## src/rtl/wall_datapath.sv

```systemverilog
// Wall datapath: slides a gapped vertical wall leftward, streams erase/paint pixels, flags player collision.
// Optional WALL_GAP_RANDOM_EN selects an LFSR-driven gap position instead of the fixed GAP_Y.
module wall_datapath #(
    parameter int         X_START     = 159,
    parameter int         HEIGHT      = 120,
    parameter int         GAP_H       = 30,
    parameter int         GAP_Y       = 45,
    parameter int         PLAYER_X    = 20,
    parameter int         MOVE_DIV    = 833333,
    parameter logic [2:0] WALL_COLOUR = 3'b010
) (
    input  logic       clk,
    input  logic       reset,
    input  logic [3:0] state,
    input  logic [6:0] player_y,
    output logic       touched,
    output logic [7:0] x,
    output logic [6:0] y,
    output logic [2:0] colour,
    output logic       plot,
    output logic       busy,
    output logic [7:0] wall_x,
    output logic [2:0] dbg_state
);

    // Valid/ready note: there is no handshake here; control presents a state code every
    // cycle and the VGA adapter accepts every cycle in which plot is high.
    localparam logic [3:0] ST_READY = 4'b0101;
    localparam logic [3:0] ST_MOVE  = 4'b0110;

    localparam int              CW       = $clog2(MOVE_DIV + 1);
    localparam logic [CW-1:0]   CNT_LAST = CW'(MOVE_DIV - 1);
    localparam logic [6:0]      ROW_LAST = 7'(HEIGHT - 1);
    localparam logic [7:0]      XS       = 8'(X_START);
    localparam logic [7:0]      PX       = 8'(PLAYER_X);

    typedef enum logic [2:0] {
        ENG_IDLE   = 3'd0,
        ENG_ERASE  = 3'd1,
        ENG_UPDATE = 3'd2,
        ENG_PAINT  = 3'd3,
        ENG_CHECK  = 3'd4
    } eng_e;

    eng_e          eng_q, eng_d;
    logic [6:0]    row_q, row_d;
    logic [7:0]    wall_x_q, wall_x_d;
    logic [6:0]    gap_q, gap_d;
    logic          touched_q, touched_d;
    logic [CW-1:0] cnt_q, cnt_d;
    logic          pend_q, pend_d;
    logic          plot_q, plot_d;
    logic          busy_q, busy_d;
    logic [7:0]    x_q, x_d;
    logic [6:0]    y_q, y_d;
    logic [2:0]    colour_q, colour_d;

    logic [6:0]    gap_src;
    logic [7:0]    gap_sum;
    logic [7:0]    gap_hi;
    logic          row_in_gap;
    logic          player_in_gap;
    logic          tick_wrap;

`ifdef WALL_GAP_RANDOM_EN
    logic [7:0] lfsr_q;

    // x^8+x^6+x^5+x^4+1, free-running so the gap depends on when READY is seen
    always_ff @(posedge clk) begin
        if (reset) lfsr_q <= 8'hA5;
        else       lfsr_q <= {lfsr_q[6:0], lfsr_q[7] ^ lfsr_q[5] ^ lfsr_q[4] ^ lfsr_q[3]};
    end

    assign gap_src = 7'(lfsr_q % 8'(HEIGHT - GAP_H + 1));
`else
    assign gap_src = 7'(GAP_Y);
`endif

    // Gap end is exclusive and never runs past the bottom row.
    assign gap_sum       = {1'b0, gap_q} + 8'(GAP_H);
    assign gap_hi        = (gap_sum > 8'(HEIGHT)) ? 8'(HEIGHT) : gap_sum;
    assign row_in_gap    = (row_q >= gap_q) && ({1'b0, row_q} < gap_hi);
    assign player_in_gap = (player_y >= gap_q) && ({1'b0, player_y} < gap_hi);
    assign tick_wrap     = (cnt_q == CNT_LAST);

    always_comb begin
        eng_d     = eng_q;
        row_d     = row_q;
        wall_x_d  = wall_x_q;
        gap_d     = gap_q;
        touched_d = touched_q;
        cnt_d     = cnt_q;
        pend_d    = pend_q;
        plot_d    = 1'b0;
        busy_d    = (eng_q != ENG_IDLE);
        x_d       = x_q;
        y_d       = y_q;
        colour_d  = colour_q;

        if (state == ST_READY) begin
            wall_x_d  = XS;
            gap_d     = gap_src;
            touched_d = 1'b0;
            cnt_d     = '0;
            pend_d    = 1'b0;
            eng_d     = ENG_IDLE;
            row_d     = '0;
            busy_d    = 1'b0;
        end else begin
            cnt_d = tick_wrap ? '0 : cnt_q + CW'(1);
            case (eng_q)
                ENG_IDLE: begin
                    if (state == ST_MOVE && pend_q && !touched_q) begin
                        pend_d = 1'b0;
                        eng_d  = ENG_ERASE;
                        row_d  = '0;
                    end
                end
                ENG_ERASE: begin
                    plot_d   = 1'b1;
                    x_d      = wall_x_q;
                    y_d      = row_q;
                    colour_d = 3'b000;
                    if (row_q == ROW_LAST) begin
                        row_d = '0;
                        eng_d = ENG_UPDATE;
                    end else begin
                        row_d = row_q + 7'd1;
                    end
                end
                ENG_UPDATE: begin
                    if (wall_x_q == 8'd0) begin
                        wall_x_d = XS;
                        gap_d    = gap_src;
                    end else begin
                        wall_x_d = wall_x_q - 8'd1;
                    end
                    row_d = '0;
                    eng_d = ENG_PAINT;
                end
                ENG_PAINT: begin
                    plot_d   = 1'b1;
                    x_d      = wall_x_q;
                    y_d      = row_q;
                    colour_d = row_in_gap ? 3'b000 : WALL_COLOUR;
                    if (row_q == ROW_LAST) begin
                        row_d = '0;
                        eng_d = ENG_CHECK;
                    end else begin
                        row_d = row_q + 7'd1;
                    end
                end
                ENG_CHECK: begin
                    if (wall_x_q == PX && !player_in_gap) touched_d = 1'b1;
                    eng_d = ENG_IDLE;
                end
                default: eng_d = ENG_IDLE;
            endcase
            // A tick landing on the step-start edge must not be lost.
            if (tick_wrap) pend_d = 1'b1;
        end
    end

    always_ff @(posedge clk) begin
        if (reset) begin
            eng_q     <= ENG_IDLE;
            row_q     <= '0;
            wall_x_q  <= XS;
            gap_q     <= 7'(GAP_Y);
            touched_q <= 1'b0;
            cnt_q     <= '0;
            pend_q    <= 1'b0;
            plot_q    <= 1'b0;
            busy_q    <= 1'b0;
            x_q       <= '0;
            y_q       <= '0;
            colour_q  <= '0;
        end else begin
            eng_q     <= eng_d;
            row_q     <= row_d;
            wall_x_q  <= wall_x_d;
            gap_q     <= gap_d;
            touched_q <= touched_d;
            cnt_q     <= cnt_d;
            pend_q    <= pend_d;
            plot_q    <= plot_d;
            busy_q    <= busy_d;
            x_q       <= x_d;
            y_q       <= y_d;
            colour_q  <= colour_d;
        end
    end

    assign touched   = touched_q;
    assign x         = x_q;
    assign y         = y_q;
    assign colour    = colour_q;
    assign plot      = plot_q;
    assign busy      = busy_q;
    assign wall_x    = wall_x_q;
    assign dbg_state = eng_q;

endmodule

```

## config.mk

```make
export PLATFORM = asap7
export DESIGN_NAME = wall_datapath
export DESIGN_NICKNAME = d
export VERILOG_FILES = /design/src/rtl/wall_datapath.sv
export SDC_FILE = /design/constraint.sdc
export NUM_CORES = 1
export LEC_CHECK = 0
export ABC_AREA = 1
export BUFFER_PORTS_ARGS = -buffer_cell BUFx2_ASAP7_75t_R
export CAP_MARGIN = 20
export CORE_MARGIN = 2
export CORE_UTILIZATION = 54
export CORNER = WC
export CTS_CLUSTER_SIZE = 14
export DETAILED_ROUTE_END_ITERATION = 10
export PLACE_DENSITY = 0.77
export SYNTH_ARGS = -nofsm -noshare
export SYNTH_HDL_FRONTEND = slang
export SYNTH_SLANG_ARGS = --single-unit
```

## constraint.sdc

```tcl
# times in ps, capacitances in fF
create_clock -name clk -period 469 [get_ports clk]
set_input_delay 46.9 -clock clk [delete_from_list [all_inputs] [get_ports clk]]
set_output_delay 46.9 -clock clk [all_outputs]
set_load 0.5 [all_outputs]
```

Word-level counts from Yosys, hierarchy flattened

Index checks and enable logic that the tools add are counted.
Widths: inputs -> output; s select.

Add/subtract/negate cells: 3
Magnitude comparators: 4
Eq/ne operators: 12
Multiplexer cells: 14
Bitwise gates (word level): 1
Reductions and logical operators: 23

Operators by type and width:

| kind                  | count |
|---|---|
| $pmux 7 s3            | 1 |
| $add 20x1->20 const B | 1 |
| $eq 20x20->1 const B  | 1 |
| $ge 7x6->1 const B    | 2 |
| $lt 7x7->1 const B    | 2 |
| $mux 7                | 2 |
| $pmux 3 s4            | 1 |
| $reduce_and 2->1      | 5 |
| $mux 3                | 3 |
| $eq 4x3->1 const B    | 2 |
| $eq 8x5->1 const B    | 1 |
| $logic_not 8->1       | 1 |
| $mux 8                | 1 |
| $sub 8x1->8 const B   | 1 |
| $add 7x1->7 const B   | 1 |
| $eq 7x7->1 const B    | 1 |
| $eq 3x2->1 const B    | 2 |
| $ne 2x2->1 const B    | 3 |
| $pmux 3 s2            | 1 |
| $reduce_bool 2->1     | 3 |
| $reduce_bool 3->1     | 2 |
| $logic_and 1x1->1     | 5 |
| $mux 1                | 4 |
| $reduce_or 2->1       | 2 |
| 8 further kinds       | 9 |

Register bits: 60
Word-level logic and storage cells: 68

Logic depth before layout (Yosys ltp)

Gate-level depths: netlist of run 1.

Depth in word-level cells: 6
Depth in mapped cells: 9
Gate-level depth less buffers: 9

Worst setup path before layout of run 1

No wires, ideal clock.

Path type: reg-to-reg
Start: register row_q[4]
End: register row_q[5]
Arrival time: 325.8 ps
Required time: 439.1 ps
Slack: 113.3 ps
Stages on the path, launching flop included: 8
Buffers on the path: 0
Clock period less this slack: 355.7 ps
Path through: DFFHQNx1 > INVx1 > NAND2x1 > NOR3x1 > AO21x1 > AOI21x1 > NAND2x1 > AOI21x1

Cells in the longest elaborated chain, start to end: 3
Elaborated cells between the ends (all ways): 4
Those cells by class: add/sub: 1; eq/ne: 1; mux: 2

RTL lines:

| what                                             | line     | source |
|---|---|---|
| from (decl)                                      | 46       | `logic [6:0] row_q, row_d;` |
| from (signal assigned)                           | 180      | `row_q <= row_d;` |
| $add 7x1->7 / $eq 7x7->1 (equally long branches) | -        |  |
| $mux 7 (*)                                       | 124, 146 |  |
| $pmux 7 s3 (*)                                   | 111      | `case (eng_q)` |

Mark *: on every way between the ends. The rest lies on a longest branch, timed or not.
A chain may end at the register's enable or synchronous reset.

Final worst setup path of run 1

Start: register row_q[4]
End: register row_q[6]

Same word-level chain as after synthesis.

==> metrics.md, run 1 <==
| Metric | Value |
|---|---|
| Worst path arrival time | `466 ps` |
| Crit Path Category | `reg -> reg` |
| Fillers | `458` |
| Largest area contributor in the netlist | `DFFHQNx1` |
| Pin count of the biggest net entering global routing | `19` |
| FF+latch count, synth | `58` |
| Yosys warns | `1` |
| Worst ir drop on vdd | `2280 µV` |
| FF/Latch Area | `16.9 µm²` |
| Cell Pwr Density | `5120 nW/µm²` |
| Placer Congestion | `0.552` |
| Final wirelength | `805 µm` |
| CTS tree | `built` |
| Post_cts resized | `0` |
| Rows | `33` |
| RSZ-0062 raised after global routing | `false` |
| Top cell type's share of synthesized area | `0.375` |
| GRT Util Overall | `0.0573` |
| PortBufs | `42` |
| CP cell instances | `INVx1, NAND2x1, NOR3x1, AO21x1, AOI21x1, NAND2x1, AOI21x1` |
| Status | `complete, no violations` |
| Clk_skew | `7.93 ps` |
| Wire length on M2 | `323 µm` |
| Initial Util | `0.558` |
| Antenna diodes | `0` |
| Worst hold-check path type | `in -> reg` |
| M4 Wirelength | `45 µm` |
| Max-slew headroom | `0.403` |
| Share of layout cells above drive strength 1 | `0.310` |
| Final setup TNS | `0 ps` |
| Worst-Skew Late Latency | `92 ps` |
| TritonCTS Buffers | `9` |
| Yosys cell types | `29` |
| Slew @ Worst Pin | `191 ps` |
| Multi-input gate area | `24.1 µm²` |
| Hold Buf Count CTS | `1` |
| Leak Pwr | `631 nW` |
| Final core occ | `0.631` |
| Worst slack, placed | `83.0 ps` |
| Max-cap violation count | `0` |
| CTS Root Cell | `BUFx2` |
| Cell count after synthesis | `375` |
| Total gr overflow | `0` |
| H-tree depth | `3` |
| Setup ws final | `71.0 ps` |
| Asr flop ratio synth | `0` |
| Core ar. | `80.8 µm²` |
| DR DRC count | `0` |
| Clk sinks | `58` |
| Nets | `437` |
| Crit path launch type | `flip-flop` |
| Vias/cell | `6.24` |
| Mapped cell area | `45.1 µm²` |
| Area grow syn2layout | `13.1%` |
| Element type at the critical path end | `flip-flop` |
| Die area | `173 µm²` |
| Top post-synthesis cells by area | `DFFHQNx1, OA21x2, NOR2x1` |
| Die extent in y | `13.1 µm` |
| TritonRoute pass-1 iters | `6` |
| Final Critical Period | `398 ps` |
| Num ports | `45` |
| Initial drt markers | `62` |
| Period Utilization, post-route | `0.849` |
| First-pass GRT wire length | `1330 µm` |
| Critical-path top delay cell | `DFFHQNx1` |
| Number of global-route vias before repair | `2893` |
| Dominant cell by count in the synthesized netlist | `INVx1` |
| Final setup fails | `0` |
| Top post-synthesis cells by count | `INVx1, DFFHQNx1, NOR2x1, AND3x1, OA21x2` |
| Max FO, Critical Path | `5` |
| Die X | `13.1 µm` |
| Final hold slack | `3.65 ps` |
| DRT antenna net count | `0` |
| Post-DP HPWL | `644 µm` |
| Clk buf depth | `2` |
| Register area share after synthesis | `0.375` |
| Synthesized area per cell | `0.120 µm²` |
| Routed wire length on M3 | `401 µm` |
| Final Max Tran Viols | `0` |
| Setup Buffers After CTS | `0` |
| Top FF cell, synth | `DFFHQNx1` |
| Fmax achieved | `2510 MHz` |
| Worst Path Required | `537 ps` |
| Crit-path max cell delay | `112 ps` |
| WL/cell | `1.63 µm` |
| Via count | `3090` |
| Worst-path clk slew | `46 ps` |
| Final Hold Vio Count | `0` |
## where the power goes
group	internal (mW)	switching (mW)	total [mW]	leakage, nW
registers	0.130	0.00495	0.135	154
logic	0.0236	0.0275	0.0516	457
clock network	0.0335	0.0407	0.0742	20.4
## layout by cell type (no fill, tap or decap), drive strengths merged
master / count
AO221: 1
AND2: 15
NAND2: 27
DFFHQN: 58
AO21: 19
NAND3: 7
OAI21: 10
BUF: 61
AND4: 8
XOR2: 5
TIELO: 2
NOR2: 38
OA211: 2
INV: 71
OA21: 34
AND3: 35
NOR3: 5
XNOR2: 2
OR3: 6
OR4: 1
AOI21: 21
OR5: 1
## critical path: cells and delay by family, from the launching register on
family,cells,cell delay (ps)
AND/OR/NAND/NOR,3,101
flip-flops,1,112
buffers and inverters,1,47
AO/OA/AOI/OAI,3,112
## final cells by class
| cell class | instances | share of cell area |
|---|---|---|
| clock buffers | 15 | 0.0257 |
| clock inverters | 1 | 0.00143 |
| inverters | 70 | 0.0629 |
| multi-input cells | 237 | 0.473 |
| flip-flops and latches | 58 | 0.332 |
| well taps | 66 | 0.0377 |
| tie cells | 2 | 0.00172 |
| repair buffers | 46 | 0.0658 |
## state kept, by name, indices dropped and copies added (netlist names)
name	cells
y	7
x	8
busy	1
cnt_q	20
wall_x	8
pend_q	1
colour	1
row_q	7
dbg_state	3
touched	1
plot	1
## kinds of logic (layout without fill, tap and decap cells)
kind of cell,count (synthesis),count (layout),share of synthesized area
buffers and inverters,79,132,0.0886
DFF,58,58,0.375
xor gates and xnor gates,7,7,0.0252
AOI/OAI and AO/OA,87,87,0.202
other,1,2,0.000970
and+or+nand+nor,143,143,0.308
## stage by stage
step	power [mW]	cells	cell area (µm²)
3_5_place_dp	0.192	477	49.5
4_1_cts	0.262	494	50.9
3_3_place_gp	0.192	477	49.5
6_report	0.261	495	51.0
5_1_grt	0.269	495	51.0
2_1_floorplan	0.180	376	45.1
## path summary, 6_finish.rpt
check | startpoint | to | slack [ps] | cells past startpoint
setup / recovery | row_q[4] | row_q[6] | 71 | 7
hold reg to reg | cnt_q[18] | cnt_q[18] | 82 | 1
hold / removal | player_y[4] | touched | 4 | 4
setup reg to reg | row_q[4] | row_q[6] | 71 | 7
## layer usage
layer  up-vias  share of wire  track usage
M7           -              0            0
M6           0              0            0
M5           0          0.042       0.0228
M4          40          0.056       0.0146
M3         127           0.50        0.118
M2        1616           0.40        0.122
M1        1307              -            -
Note: power is estimated with default switching activity, not from simulation.
==> run 2, diff against run 1 <==
- clock period: 469 -> 370 ps (I/O delays scaled with it)
==> metrics.md, run 2 (synthesis results as in run 1) <==
| Metric | Value |
|---|---|
| Sw Share | `0.281` |
| Worst-Skew Late Latency | `92 ps` |
| Via count | `3194` |
| CTS tree | `built` |
| Rows | `33` |
| CP cell instances | `NOR2x1, INVx2, NOR3x2, BUFx2, NAND2x1, XOR2x2, AND2x2` |
| Crit path launch type | `flip-flop` |
| Post-DP HPWL | `647 µm` |
| Period Utilization, post-route | `0.959` |
| Most common cell after layout, fill and taps aside | `BUFx2` |
| Final Critical Period | `355 ps` |
| Worst path arrival time | `426 ps` |
| Final setup TNS | `0 ps` |
| H-tree depth | `3` |
| Initial Util | `0.558` |
| Die X | `13.1 µm` |
| Placer Congestion | `0.561` |
| Clk_skew | `7.99 ps` |
| Die area | `173 µm²` |
| Leak Pwr | `678 nW` |
| Psw | `94.0 µW` |
| Num ports | `45` |
| DRT antenna net count | `0` |
| Die extent in y | `13.1 µm` |
| TritonCTS Buffers | `9` |
| Final wirelength | `813 µm` |
| Max-cap violation count | `0` |
| TritonRoute pass-1 iters | `4` |
| Crit-path leading delay family | `simple AND/OR/NAND/NOR gates` |
| Final core occ | `0.657` |
| Nets | `462` |
| CTS Root Cell | `BUFx2` |
| Max reg flops | `20` |
| Number of global-route vias before repair | `3027` |
| Worst path buffer plus inverter count | `2` |
| DR DRC count | `0` |
| Element type at the critical path end | `flip-flop` |
| Fin area | `53.1 µm²` |
| First-pass GRT wire length | `1350 µm` |
| Final cell count without fillers | `520` |
| Worst Path Required | `442 ps` |
| Critical-path top delay cell | `DFFHQNx1` |
| Clk sinks | `58` |
| Share of layout cells above drive strength 1 | `0.352` |
| Final setup fails | `0` |
| Clk pwr share | `0.280` |
| Setup ws final | `15.2 ps` |
| PortBufs | `42` |
| Sequential power share | `0.507` |
| Cell Pwr Density | `6310 nW/µm²` |
| Crit-path max cell delay | `93 ps` |
| WL/cell | `1.56 µm` |
| Crit Path Category | `reg -> reg` |
| Final Hold Vio Count | `0` |
| Worst ir drop on vdd | `2220 µV` |
| GRT Util Overall | `0.0578` |
| P_int | `240 µW` |
| Status | `complete, no violations` |
| Cell Area, Placed | `51.0 µm²` |
| DP Cell Count | `497` |
| Slew @ Worst Pin | `105 ps` |
| Worst hold-check path type | `in -> reg` |
| Max-slew headroom | `0.671` |
| Core ar. | `80.8 µm²` |
| Fmax achieved | `2820 MHz` |
| Total gr overflow | `0` |
| Final hold slack | `13.2 ps` |
| Clk buf depth | `2` |
| Most frequent cells in the layout | `BUFx2, INVx1, DFFHQNx1, NOR2x1` |
| Fillers | `458` |
| Initial drt markers | `60` |
| Max FO, Critical Path | `8` |
| Vias/cell | `6.14` |
| Biggest register | `cnt_q` |
| Antenna diodes | `0` |
| Final Max Tran Viols | `0` |
| Logic pwr share | `0.213` |
| Worst slack, placed | `2.09 ps` |
| Area grow syn2layout | `17.8%` |
| Power, Total | `335 µW` |
| Worst-path clk slew | `44 ps` |
| Pin count of the biggest net entering global routing | `19` |
[run 2: changes by cell type in the layout (fill, tap and decap cells not counted), sizes merged]
cell  before  now
BUF       61   86
[run 2: power by group through the flow]
stage               Clock [mW]  Combinational [mW]  Sequential (mW)
floorplan                    0              0.0506            0.177
global placement             0              0.0703            0.176
detailed placement           0              0.0708            0.176
CTS                     0.0941              0.0718            0.170
global route            0.0998              0.0760            0.171
finish                  0.0938              0.0713            0.170
[run 2: layout make-up]
cell class                      count  area, µm²  area share
Timing Repair Buffer               71       5.26      0.0991
Tie cell                            2     0.0875     0.00165
Clock inverter                      1     0.0729     0.00137
Multi-Input combinational cell    237       24.3       0.458
Clock buffer                       15       1.31      0.0247
Inverter                           70       3.22      0.0607
Tap cell                           66       1.92      0.0362
Sequential cell                    58       16.9       0.319
[run 2: per-layer routing]
| layer | vias up | track usage | routed length [µm] |
|---|---|---|---|
| M4 | 46 | 0.0133 | 45 |
| M7 | - | 0 | 0 |
| M1 | 1356 | - | - |
| M5 | 2 | 0.0240 | 34 |
| M3 | 128 | 0.121 | 413 |
| M2 | 1662 | 0.121 | 320 |
| M6 | 0 | 0 | 0 |
[run 2: what timing repair did]
item                       4_1_cts  5_1_grt
cloned                           0        0
setup buffers                    1        2
pin swaps                        0        0
resized for setup                1        3
hold buffers                     3        1
setup endpoints to repair        1       20
hold endpoints to repair         5        2
[run 2: path summary, 6_finish.rpt]
kind	endpoint	slack [ps]	from	cells after the start
worst min register to register	cnt_q[18]	82	cnt_q[18]	1
worst max-delay path	cnt_q[9]	15	cnt_q[0]	7
worst max register to register	cnt_q[9]	15	cnt_q[0]	7
worst min-delay path	touched	13	player_y[3]	4
[run 2: worst reg2reg max path: stages (launching register included)]
cell	delay, ps
DFFHQNx1	93
NOR2x1	35
INVx2	28
NOR3x2	39
BUFx2	45
NAND2x1	17
XOR2x2	51
AND2x2	28
